## config.mk

```make
export PLATFORM = ihp-sg13g2
export DESIGN_NAME = fetch_stage
export DESIGN_NICKNAME = d
export VERILOG_FILES = /design/src/rtl/fetch_pkg.sv /design/src/rtl/fetch_next_pc.sv /design/src/rtl/fetch_stage.sv
export SDC_FILE = /design/constraint.sdc
export NUM_CORES = 1
export LEC_CHECK = 0
export ABC_AREA = 1
export BUFFER_PORTS_ARGS = -buffer_cell sg13g2_buf_2
export CAP_MARGIN = 0
export CORE_MARGIN = 20
export CORE_UTILIZATION = 58
export CTS_CLUSTER_DIAMETER = 60
export DETAILED_ROUTE_END_ITERATION = 8
export PLACE_DENSITY = 0.95
export SETUP_SLACK_MARGIN = 0.5
export SLEW_MARGIN = 0
export SYNTH_ARGS = -nofsm -noshare
export SYNTH_HDL_FRONTEND = slang
export SYNTH_HIERARCHICAL = 1
export SYNTH_SLANG_ARGS = --single-unit
export TNS_END_PERCENT = 100
```

## constraint.sdc

```tcl
create_clock -name clk -period 4 [get_ports clk]
set_input_delay 0.4 -clock clk [delete_from_list [all_inputs] [get_ports clk]]
set_output_delay 0.4 -clock clk [all_outputs]
set_load 0.05 [all_outputs]
```

## src/rtl/fetch_pkg.sv

```systemverilog
// Shared types and constants for the instruction fetch stage.
// Optional build macro used by fetch_stage: FETCH_MISALIGN_TRAP_EN.
package fetch_pkg;

  typedef logic [31:0] addr_t;
  typedef logic [31:0] instr_t;

  typedef enum logic [1:0] {
    FETCH = 2'd0,
    HOLD  = 2'd1,
    DRAIN = 2'd2
  } fetch_state_e;

  // sll $0,$0,0 encodes as all zeros
  localparam instr_t NOP_INSTR_C = 32'h0000_0000;
  localparam addr_t  RESET_PC_C  = 32'h0000_0000;

endpackage : fetch_pkg

```

## src/rtl/fetch_next_pc.sv

```systemverilog
// Next-PC selection: jump beats branch, branch beats sequential pc+4.
module fetch_next_pc
  import fetch_pkg::*;
(
  input  addr_t pc_i,
  input  logic  jump_i,
  input  addr_t pc_jump_i,
  input  logic  branch_i,
  input  addr_t pc_branch_i,
  output logic  redirect_o,
  output addr_t target_o,
  output addr_t pc_plus_4_o,
  output addr_t next_pc_o
);

  // Redirect priority and sequential increment (wraps modulo 2^32)
  always_comb begin
    pc_plus_4_o = pc_i + 32'd4;
    redirect_o  = jump_i | branch_i;
    target_o    = jump_i ? pc_jump_i : pc_branch_i;
    next_pc_o   = redirect_o ? target_o : pc_plus_4_o;
  end

endmodule : fetch_next_pc

```

## src/rtl/fetch_stage.sv

```systemverilog
// IF stage: owns the PC, talks req/ready to a variable-latency imem,
// holds a fetched instruction across stalls and drains a request that
// is still outstanding when D redirects.
// Optional build macro: FETCH_MISALIGN_TRAP_EN (adds fetch_misalign_f and
// suppresses fetch from a misaligned PC instead of masking address bits).
module fetch_stage
  import fetch_pkg::*;
#(
  parameter addr_t  RESET_PC  = RESET_PC_C,
  parameter instr_t NOP_INSTR = NOP_INSTR_C
) (
  input  logic   clk,
  input  logic   reset,
  input  logic   stall_f,
  input  logic   pc_src_d,
  input  addr_t  pc_branch_d,
  input  logic   jump_d,
  input  addr_t  pc_jump_d,
  output logic   imem_req,
  output addr_t  imem_addr,
  input  instr_t imem_rdata,
  input  logic   imem_ready,
  output addr_t  pc_f,
  output addr_t  pc_plus_4_f,
  output instr_t instr_f,
`ifdef FETCH_MISALIGN_TRAP_EN
  output logic   fetch_misalign_f,
`endif
  output logic   fetch_valid_f
);

  fetch_state_e state_q, state_d;
  addr_t        pc_q, pc_d;
  instr_t       hold_q, hold_d;
  addr_t        tgt_q, tgt_d;

  logic  redirect;
  logic  take_redir;
  logic  trap;
  addr_t redir_target;
  addr_t next_pc;

  fetch_next_pc u_next_pc (
    .pc_i        (pc_q),
    .jump_i      (jump_d),
    .pc_jump_i   (pc_jump_d),
    .branch_i    (pc_src_d),
    .pc_branch_i (pc_branch_d),
    .redirect_o  (redirect),
    .target_o    (redir_target),
    .pc_plus_4_o (pc_plus_4_f),
    .next_pc_o   (next_pc)
  );

  assign pc_f       = pc_q;
  // D re-presents a redirect while stalled, so only act on it when free
  assign take_redir = redirect & ~stall_f;

`ifdef FETCH_MISALIGN_TRAP_EN
  assign trap             = (state_q == FETCH) && (pc_q[1:0] != 2'b00);
  assign fetch_misalign_f = trap;
`else
  assign trap = 1'b0;
`endif

  // State register; reset abandons any in-flight imem transaction
  always_ff @(posedge clk) begin
    if (reset) begin
      state_q <= FETCH;
      pc_q    <= RESET_PC;
      hold_q  <= NOP_INSTR;
      tgt_q   <= RESET_PC;
    end else begin
      state_q <= state_d;
      pc_q    <= pc_d;
      hold_q  <= hold_d;
      tgt_q   <= tgt_d;
    end
  end

  // Next-state and handshake/output decode
  always_comb begin
    state_d       = state_q;
    pc_d          = pc_q;
    hold_d        = hold_q;
    tgt_d         = tgt_q;
    imem_req      = 1'b0;
    imem_addr     = {pc_q[31:2], 2'b00};
    instr_f       = NOP_INSTR;
    fetch_valid_f = 1'b0;

    unique case (state_q)
      FETCH: begin
        if (trap) begin
          // No request from a misaligned PC; wait for D to steer away
          if (take_redir) pc_d = redir_target;
        end else begin
          imem_req = 1'b1;
          if (imem_ready) begin
            // Wrong-path data on a redirect is still presented; D flushes it
            fetch_valid_f = 1'b1;
            instr_f       = imem_rdata;
            if (stall_f) begin
              hold_d  = imem_rdata;
              state_d = HOLD;
            end else begin
              pc_d = next_pc;
            end
          end else if (take_redir) begin
            // Cannot withdraw the request: remember where to go afterwards
            tgt_d   = redir_target;
            state_d = DRAIN;
          end
        end
      end

      HOLD: begin
        instr_f       = hold_q;
        fetch_valid_f = 1'b1;
        if (!stall_f) begin
          pc_d    = next_pc;
          state_d = FETCH;
        end
      end

      DRAIN: begin
        imem_req = 1'b1;
        if (take_redir) tgt_d = redir_target;
        if (imem_ready) begin
          pc_d    = take_redir ? redir_target : tgt_q;
          state_d = FETCH;
        end
      end

      default: state_d = FETCH;
    endcase
  end

endmodule : fetch_stage

```

==> results of run 1 <==
-- area by class of cell --
cell class,instances,area (um^2)
clock buffers,17,749
clock inverters,14,76.2
fillers,883,4510
inverters,58,318
multi-input cells,635,6110
flip-flops and latches,98,4800
tie cells,100,726
repair buffers,334,2850
-- cells in the mapped netlist (3+ instances only) --
cell      instances
nand2b_1         67
inv_1            57
nand2_2           3
buf_4             5
buf_2            29
nor2b_1           7
nor3_2            5
xnor2_1          10
xor2_1            7
a21oi_1          73
o21ai_1         136
nor2_1          105
mux2_1           58
buf_1            67
nand2_1          78
dfrbpq_1         98
and2_1            6
nand4_1           5
nand3_1          72
-- worst max-delay path, stage by stage (launching register included) --
cell and delay, ps:
dfrbpq_1 230, nand2_2 110, nor3_2 190, nand4_1 150, buf_2 110, nor3_2 150
nand4_1 130, buf_2 130, nor3_2 140, nand4_1 140, buf_2 110, nor3_2 120
nand4_1 150, buf_2 110, nor3_2 160, nand3_1 210, nand2b_2 60, and2_1 90
buf_4 120
-- path summary, 6_finish.rpt --
check	from	slack, ps	end	cells past startpoint
max	pc_f[3]	680	pc_plus_4_f[31]	18
min	reset	230	state_q[0]	2
max reg2reg	pc_f[3]	1040	pc_f[31]	22
min reg2reg	hold_q[19]	300	hold_q[19]	2
-- metal layers --
metal / vias up / part of all wire / global-route usage
Metal5: - / 0 / 0
Metal4: 0 / 0.049 / 0.00307
Metal3: 284 / 0.41 / 0.167
Metal2: 3071 / 0.54 / 0.312
Metal1: 3613 / - / -
-- cells by family (layout without fill, tap and decap cells) --
group / Yosys count / in the layout / synth area share
AND/OR/NAND/NOR: 351 / 351 / 0.241
AO/OA/AOI/OAI: 209 / 209 / 0.157
buffers and inverters: 160 / 423 / 0.0962
flip-flops: 98 / 98 / 0.397
multiplexers: 58 / 58 / 0.0871
XOR/XNOR: 17 / 17 / 0.0204
other: 2 / 100 / 0.00120
-- registers in the layout, summed over array words and instances (netlist names) --
name,cells
hold_q,32
pc_f,32
state_q,2
tgt_q,32
-- power groups by stage --
| stage | Sequential [mW] | Clock [mW] | Combinational, mW |
|---|---|---|---|
| 2_1_floorplan | 1.53 | 0 | 0.447 |
| 3_3_place_gp | 1.49 | 0 | 0.660 |
| 3_5_place_dp | 1.49 | 0 | 0.674 |
| 4_1_cts | 1.48 | 0.932 | 0.681 |
| 5_1_grt | 1.49 | 0.969 | 0.737 |
| 6_report | 1.48 | 0.918 | 0.685 |
-- what timing repair did --
action / in CTS / in global routing
pin swaps: 5 / 6
endpoints found under the setup margin: 5 / 6
resized for setup: 0 / 2
setup buffers: 8 / 9
-- through the flow --
step	cell area, um^2	util	power, mW	setup WS, ps
after floorplan	12800	-	1.97	1050
after global placement	14700	0.728	2.14	699
after detailed placement	14700	0.728	2.16	512
after CTS	15600	0.772	3.09	542
after global routing	15600	0.776	3.19	438
final	15600	0.776	3.08	678
==> flow_summary_export.csv, run 1 <==
group,metric,value,unit
pwr,power.share.combinational,0.222,
yosys,synth-seq-cells,98,
timing,drv_fanout,1,
yosys,yosys.area.top_type,"dfrbpq_1",
yosys,synthTopCellsByArea,"dfrbpq_1, o21ai_1, mux2_1",
die,core,20100,um^2
yosys,yosysSeqAreaShare,0.397,
placement,portBuffers,229,
clock_tree,cts_tree,"built",
clock_tree,insertion_delay,300,ps
yosys,synth_ff_type,"dfrbpq_1",
yosys,synth_cell_type_count,26,
pwr,leakagePower,394,nW
pwr,power_density,197,nW/um^2
clock_tree,cts_made_buffers,17,
layout,nets,1346,
timing,fin_crit_sh,0.830,
die,die_w,184,um
layout,layout_common_cells,"buf_2, o21ai_1, nor2_1",
layout,area_growth,29.3,%
run_status,violations,"fanout limit",
timing,final_max_slew_viol_count,0,
run_status,run_status,"complete, but fails checks",
clock_tree,hold_buffers,0,
timing,min_period,3320,ps
global_route,antenna_found_initial,0,
route,postRouteAntennaNets,0,
timing,finalClockSkew,9.19,ps
placement,dp_cells,1208,
placement,place_congestion,0.585,
route,wl,30.4,mm
global_route,grt_pass1_vias,6710,
yosys,synthCells,895,
critical_path,cp_data_arrival_time,2920,ps
yosys,synthDominantCellAreaShare,0.397,
die,io_pins,232,
die,start_util,0.600,
pwr,power_frac_clock,0.298,
clock_tree,htreeDepth,4,
clock_tree,root_buffer,"buf_8",
timing,setup_violations,0,
pwr,sw_frac_of_total,0.263,
route,route.metal4.wl,1.48,mm
critical_path,crit_path_start_kind,"flop",
global_route,overflow,0,
timing,max_freq,0.301,GHz
die,nWellTaps,0,
global_route,grt_max_degree,17,
pwr,intPower,2.27,mW
critical_path,end_kind,"primary output",
yosys,yosysWarnings,4,
yosys,synth.avg_cell_area,13.5,um^2
timing,tns,0,ps
timing,holdWs,232,ps
die,die_h,184,um
layout,diodes,0,
route,num_vias,6968,
pwr,vdd_drop_max,3.37,mV
timing,hold_viol,0,
timing,rsz0062_at_grt,"false",
critical_path,crit_required,3600,ps
layout,final_cell_count_no_fill,1256,
route,wl_metal2,16.5,mm
global_route,grt_pass1_wl,45.6,mm
layout,drive_above_1_share,0.208,
placement,dp_hpwl,23.7,mm
layout,layout_commonest_cell,"buf_2",
clock_tree,cts.clk_slew.worst_paths,30,ps
route,dr.pass1.iters,5,
route,via_per_inst,5.55,
clock_tree,clock_path_buffers,2,
pwr,switchingPower,0.811,mW
timing,relSlewSlack,0.844,
clock_tree,clock-sinks,98,
timing,worstMarginPinSlew,392,ps
yosys,syn_area,12100,um^2
hold_path,hold_path.class,"in -> reg",
die,row_count,37,
critical_path,critical_path_peak_fanout,5,
die,die_area,34000,um^2
critical_path,worstSetupPathType,"reg -> out",
route,drc,0,
global_route,grt_usage,0.116,
route,drt-initial-drc-count,515,
route,wl_metal3,12.4,mm
pwr,pwr-share-seq,0.480,
flow_run,drv_cap,0,
route,wire_per_inst,24.2,um
No activity file was read; power rests on OpenSTA's default activity.
==> run 2, diff against run 1 <==
--- a/config.mk
+++ b/config.mk
@@ -5,14 +5,14 @@
 export SDC_FILE = /design/constraint.sdc
 export NUM_CORES = 1
 export LEC_CHECK = 0
-export ABC_AREA = 1
+export ABC_AREA = 0
 export BUFFER_PORTS_ARGS = -buffer_cell sg13g2_buf_2
 export CAP_MARGIN = 0
 export CORE_MARGIN = 20
-export CORE_UTILIZATION = 58
+export CORE_UTILIZATION = 55
 export CTS_CLUSTER_DIAMETER = 60
 export DETAILED_ROUTE_END_ITERATION = 8
-export PLACE_DENSITY = 0.95
+export PLACE_DENSITY = 0.92
 export SETUP_SLACK_MARGIN = 0.5
 export SLEW_MARGIN = 0
 export SYNTH_ARGS = -nofsm -noshare
==> constraint.sdc (replaced) <==
create_clock -name clk -period 3.4 [get_ports clk]
set_input_delay 0.34 -clock clk [delete_from_list [all_inputs] [get_ports clk]]
set_output_delay 0.34 -clock clk [all_outputs]
set_load 0.05 [all_outputs]
==> run 2 against run 1 <==
Cell area is 3.3% higher; core utilization decreased by 8.5 points; the flow still finishes with violations (fanout limit); combinational power down 8.2%; global-route usage shrank 0.76 points; clock skew decreased by 2.4 ps; cell count increased by 3.3%; register-to-register slack better by 150 ps; worst setup slack improved by 190 ps; via count is 5.1% higher; highest routed layer is now Metal5; synthesized area up 9.2%.
==> flow_summary_export.csv, run 2 <==
group,metric,value,unit
pwr,vdd_drop_max,6.06,mV
timing,worstMarginPinSlew,484,ps
clock_tree,cts_tree,"built",
placement,dp_hpwl,25.5,mm
route,drt-initial-drc-count,568,
route,wl,31.3,mm
clock_tree,hold_buffers,0,
global_route,grt_pass1_wl,48.2,mm
yosys,synth_ff_type,"dfrbpq_1",
route,wire_per_inst,24.1,um
die,die_h,195,um
clock_tree,clock_path_buffers,2,
die,die_area,38000,um^2
global_route,antenna_found_initial,0,
die,row_count,40,
global_route,gr-usage-metal4,0.00105,
clock_tree,insertion_delay,300,ps
layout,area_growth,22.3,%
yosys,synthDominantCellAreaShare,0.364,
die,core,23400,um^2
timing,min_period,2530,ps
die,start_util,0.565,
layout,diodes,0,
layout,nets,1388,
timing,setup_slack,866,ps
timing,tns,0,ps
global_route,grt_max_degree,17,
layout,drive_above_1_share,0.217,
route,num_vias,7325,
route,drc,0,
clock_tree,cts.repair.resized,0,
yosys,synth_cell_type_count,36,
timing,relSlewSlack,0.807,
critical_path,crit_required,3060,ps
global_route,grt_usage,0.108,
timing,max_freq,0.395,GHz
critical_path,critical_path_peak_fanout,8,
layout,layout_commonest_cell,"buf_2",
timing,rsz0062_at_grt,"false",
die,io_pins,232,
yosys,yosysMostFrequentCell,"nand2_1",
placement,portBuffers,229,
critical_path,worstSetupPathType,"reg -> out",
timing,fin_crit_sh,0.745,
hold_path,hold_path.class,"in -> reg",
yosys,synthTopCellsByArea,"dfrbpq_1, nand2_1, mux2_1",
flow_run,drv_cap,0,
pwr,power_density,210,nW/um^2
die,nWellTaps,0,
yosys,synth_common_cells,"nand2_1, dfrbpq_1, nor2_1",
layout,utilization,0.691,
critical_path,crit_path_start_kind,"flop",
clock_tree,cts_made_buffers,17,
timing,hold_viol,0,
layout,layout_common_cells,"buf_2, nand2_1, dfrbpq_1, tiehi",
timing,drv_fanout,1,
run_status,run_status,"complete, but fails checks",
clock_tree,cts_setup_buffers,0,
critical_path,cp_data_arrival_time,2190,ps
clock_tree,cts.clk_slew.worst_paths,30,ps
pwr,leakagePower,547,nW
yosys,yosysWarnings,4,
layout,n_fill_cell,1150,
placement,place_congestion,0.627,
global_route,grt_util_metal2,0.290,
clock_tree,clock-sinks,98,
yosys,synth-seq-cells,98,
route,dr.pass1.iters,4,
route,via_per_inst,5.64,
yosys,yosys.area.top_type,"dfrbpq_1",
yosys,synth.avg_cell_area,13.8,um^2
global_route,use_metal3,0.158,
timing,final_max_slew_viol_count,0,
die,die_w,195,um
global_route,grt_pass1_vias,6968,
global_route,overflow,0,
timing,finalClockSkew,6.80,ps
global_route,grt_busiest_layer,"Metal2",
placement,post-place-ws,1220,ps
critical_path,end_kind,"primary output",
clock_tree,root_buffer,"buf_8",
run_status,violations,"fanout limit",
timing,setup_violations,0,
yosys,syn_area,13200,um^2
route,postRouteAntennaNets,0,
yosys,synthCells,959,
clock_tree,htreeDepth,4,
yosys,yosysSeqAreaShare,0.364,
==> run 2: cells by family (layout without fill, tap and decap cells) <==
kind of cell,Yosys count,count (layout),synth area share
AO/OA/AOI/OAI,146,146,0.114
AND/OR/NAND/NOR,455,455,0.293
other,2,100,0.00110
XOR/XNOR,29,29,0.0319
flip-flops,98,98,0.364
multiplexers,49,49,0.0673
buffers and inverters,180,421,0.129
==> run 2: worst paths after layout <==
path,start,endpoint,cells past startpoint,slack [ps]
setup / recovery,pc_f[3],pc_plus_4_f[29],6,870
hold / removal,imem_ready,state_q[1],2,190
hold reg to reg,tgt_q[16],tgt_q[16],2,300
setup reg to reg,pc_f[3],pc_f[25],9,1190
==> run 2: area by class of cell <==
class / instances / area, um^2 / area share
clock buffers: 17 / 749 / 0.0464
repair buffers: 317 / 2720 / 0.168
flip-flops and latches: 98 / 4800 / 0.297
tie cells: 100 / 726 / 0.0449
clock inverters: 14 / 76.2 / 0.00472
inverters: 73 / 397 / 0.0246
multi-input cells: 679 / 6680 / 0.414
==> run 2: per-layer routing <==
layer / wire [um] / up-vias
Metal2: 16900 / 3317
Metal3: 12900 / 257
Metal5: 31 / -
Metal1: - / 3744
Metal4: 1380 / 7
==> run 2: report_power, final <==
part	internal [mW]	switching [mW]	total (mW)
Combinational	0.212	0.417	0.629
Clock	0.717	0.365	1.08
Sequential	1.64	0.0409	1.68
==> run 2: through the flow <==
| step | hold slack (ps) | power [mW] | area, um^2 | cells |
|---|---|---|---|---|
| after detailed placement | 290 | 2.32 | 15300 | 1267 |
| after global routing | 184 | 3.50 | 16100 | 1298 |
| after global placement | 286 | 2.31 | 15300 | 1267 |
| after CTS | 182 | 3.40 | 16100 | 1298 |
| final | 193 | 3.39 | 16100 | 1298 |
| after floorplan | 278 | 2.16 | 13900 | 1057 |
==> run 2: worst max-delay path, stage by stage, from the launching register on <==
cell	delay (ps)
dfrbpq_1	270
nand4_1	460
nor4_2	470
buf_1	230
nand4_1	180
xnor2_1	130
buf_2	150
==> run 3, diff against run 2 <==
--- a/config.mk
+++ b/config.mk
@@ -5,14 +5,14 @@
 export SDC_FILE = /design/constraint.sdc
 export NUM_CORES = 1
 export LEC_CHECK = 0
-export ABC_AREA = 0
+export ABC_AREA = 1
 export BUFFER_PORTS_ARGS = -buffer_cell sg13g2_buf_2
 export CAP_MARGIN = 0
 export CORE_MARGIN = 20
-export CORE_UTILIZATION = 55
+export CORE_UTILIZATION = 48
 export CTS_CLUSTER_DIAMETER = 60
 export DETAILED_ROUTE_END_ITERATION = 8
-export PLACE_DENSITY = 0.92
+export PLACE_DENSITY = 0.87
 export SETUP_SLACK_MARGIN = 0.5
 export SLEW_MARGIN = 0
 export SYNTH_ARGS = -nofsm -noshare
==> constraint.sdc (replaced) <==
create_clock -name clk -period 2.2 [get_ports clk]
set_input_delay 0.22 -clock clk [delete_from_list [all_inputs] [get_ports clk]]
set_output_delay 0.22 -clock clk [all_outputs]
set_load 0.05 [all_outputs]
==> run 3 against run 2 <==
The flow finishes with violations (fanout limit, setup timing); hold slack worse by 140 ps; register-to-register slack worse by 1700 ps; die area grew 3.9%; combinational power is 120% higher; clock power grew 55%; non-clock buffer count up 96; count of clock-buffer cells in the layout did not move; total power increased by 69%; critical path depth is 22 higher; core utilization shrank 0.67 points; largest power group unchanged.
==> flow_summary_export.csv, run 3 (same netlist as run 1, synthesis figures left out) <==
group,metric,value,unit
run_status,run_status,"complete, but fails checks",
run_status,violations,"fanout limit, setup timing",
clock_tree,insertion_delay,290,ps
critical_path,crit_required,1980,ps
global_route,antenna_found_initial,0,
timing,relSlewSlack,0.828,
pwr,power,5.73,mW
layout,nets,1425,
flow_run,drv_cap,0,
timing,final_max_slew_viol_count,0,
die,start_util,0.492,
layout,layout_commonest_cell,"buf_2",
global_route,grt_pass1_vias,7049,
pwr,leakagePower,607,nW
global_route,grt_pass1_wl,47.6,mm
route,route.metal4.wl,1.10,mm
clock_tree,htreeDepth,4,
timing,rsz0062_at_grt,"true",
die,nWellTaps,0,
layout,area_growth,39.0,%
route,drt-initial-drc-count,415,
clock_tree,clock-sinks,98,
global_route,grt_busiest_layer,"Metal2",
layout,layout_common_cells,"buf_2, buf_1, o21ai_1",
timing,hold_viol,0,
critical_path,critical_path_peak_fanout,3,
global_route,grt_max_degree,17,
timing,worstMarginPinSlew,431,ps
die,core,24500,um^2
clock_tree,root_buffer,"buf_8",
critical_path,crit_path_start_kind,"flop",
clock_tree,clock_path_buffers,2,
die,die_h,199,um
route,wl,32.1,mm
die,row_count,41,
critical_path,cpPeakStageDelay,190,ps
clock_tree,cts_made_buffers,17,
hold_path,hold_path.class,"in -> reg",
global_route,overflow,0,
critical_path,r2r_cells,33,
layout,diodes,0,
route,dr.pass1.iters,4,
global_route,use_metal3,0.153,
route,drc,0,
clock_tree,hold_buffers,0,
timing,fin_crit_sh,1.29,
pwr,power_density,341,nW/um^2
timing,tns,-12400,ps
route,postRouteAntennaNets,0,
critical_path,worstSetupPathType,"reg -> out",
layout,drive_above_1_share,0.245,
timing,drv_fanout,1,
die,die_w,199,um
critical_path,cp_common_cell,"buf_1",
placement,place_congestion,0.592,
pwr,vdd_drop_max,9.82,mV
timing,finalClockSkew,3.82,ps
clock_tree,cts.clk_slew.worst_paths,30,ps
critical_path,end_kind,"primary output",
global_route,gr-usage-metal4,0.000794,
timing,min_period,2840,ps
route,wl_metal2,17.8,mm
placement,place_area,15000,um^2
die,die_area,39500,um^2
timing,setup_slack,-644,ps
critical_path,cp_data_arrival_time,2620,ps
placement,portBuffers,229,
timing,max_freq,0.352,GHz
layout,final_cell_count_no_fill,1335,
route,wire_per_inst,24.0,um
clock_tree,cts_tree,"built",
placement,dp_hpwl,24.5,mm
route,num_vias,7160,
global_route,grt_usage,0.104,
die,io_pins,232,
critical_path,crit_slowest_cell,"dfrbpq_2",
layout,final_area,16800,um^2
placement,dp_cells,1243,
timing,setup_violations,33,
global_route,grt_util_metal2,0.277,
hold_path,worstHoldPathCells,2,
route,via_per_inst,5.36,
route,wl_metal3,13.1,mm
run 3: cell count changes in the layout (fill, tap and decap cells not counted), sizes merged, moves of 30 or more:
cell   previous run  this run
o21ai             2       136
a21o             32         0
a22oi            32         0
buf             334       430
nand3            42        72
nand2           181        81
run 3: worst paths after layout:
check	startpoint	endpoint	slack, ps
setup / recovery	pc_f[2]	pc_plus_4_f[7]	-640
hold / removal	reset	state_q[0]	50
setup reg to reg	pc_f[2]	pc_f[7]	-530
hold reg to reg	hold_q[9]	hold_q[9]	290
run 3: report_power, final:
group	internal [mW]	switching, mW	total [mW]
Sequential	2.61	0.0700	2.68
Combinational	0.502	0.872	1.37
Clock	1.11	0.564	1.67
run 3: final cells by class:
class	instances	area, um^2
repair buffers	413	3880
clock inverters	14	76.2
fillers	1217	7750
clock buffers	17	749
multi-input cells	635	6220
flip-flops and latches	98	4810
tie cells	100	726
inverters	58	337
run 3: metrics by stage:
step | hold slack (ps) | util | worst slack, ps
after global placement | 284 | 0.610 | -227
after global routing | 26.5 | 0.684 | -808
after CTS | 36.4 | 0.672 | -523
after detailed placement | 287 | 0.610 | -302
after floorplan | 271 | - | -535
final | 49.7 | 0.684 | -644
run 3: repair_timing:
action	CTS	global route
resized for setup	60	43
endpoints found under the setup margin	54	66
setup buffers	45	16
pin swaps	23	20
run 3: worst max-delay path: cells and delay by family (launching register included):
kind                      cells  cell delay, ps
xor gates and xnor gates      1             160
buffers and inverters        24            1690
DFF                           1             190
and+or+nand+nor               3             270
run 3: routing by layer:
metal / part of all wire / vias to the layer above
Metal2: 0.56 / 3185
Metal4: 0.034 / 0
Metal5: 0 / -
Metal1: - / 3767
Metal3: 0.41 / 208
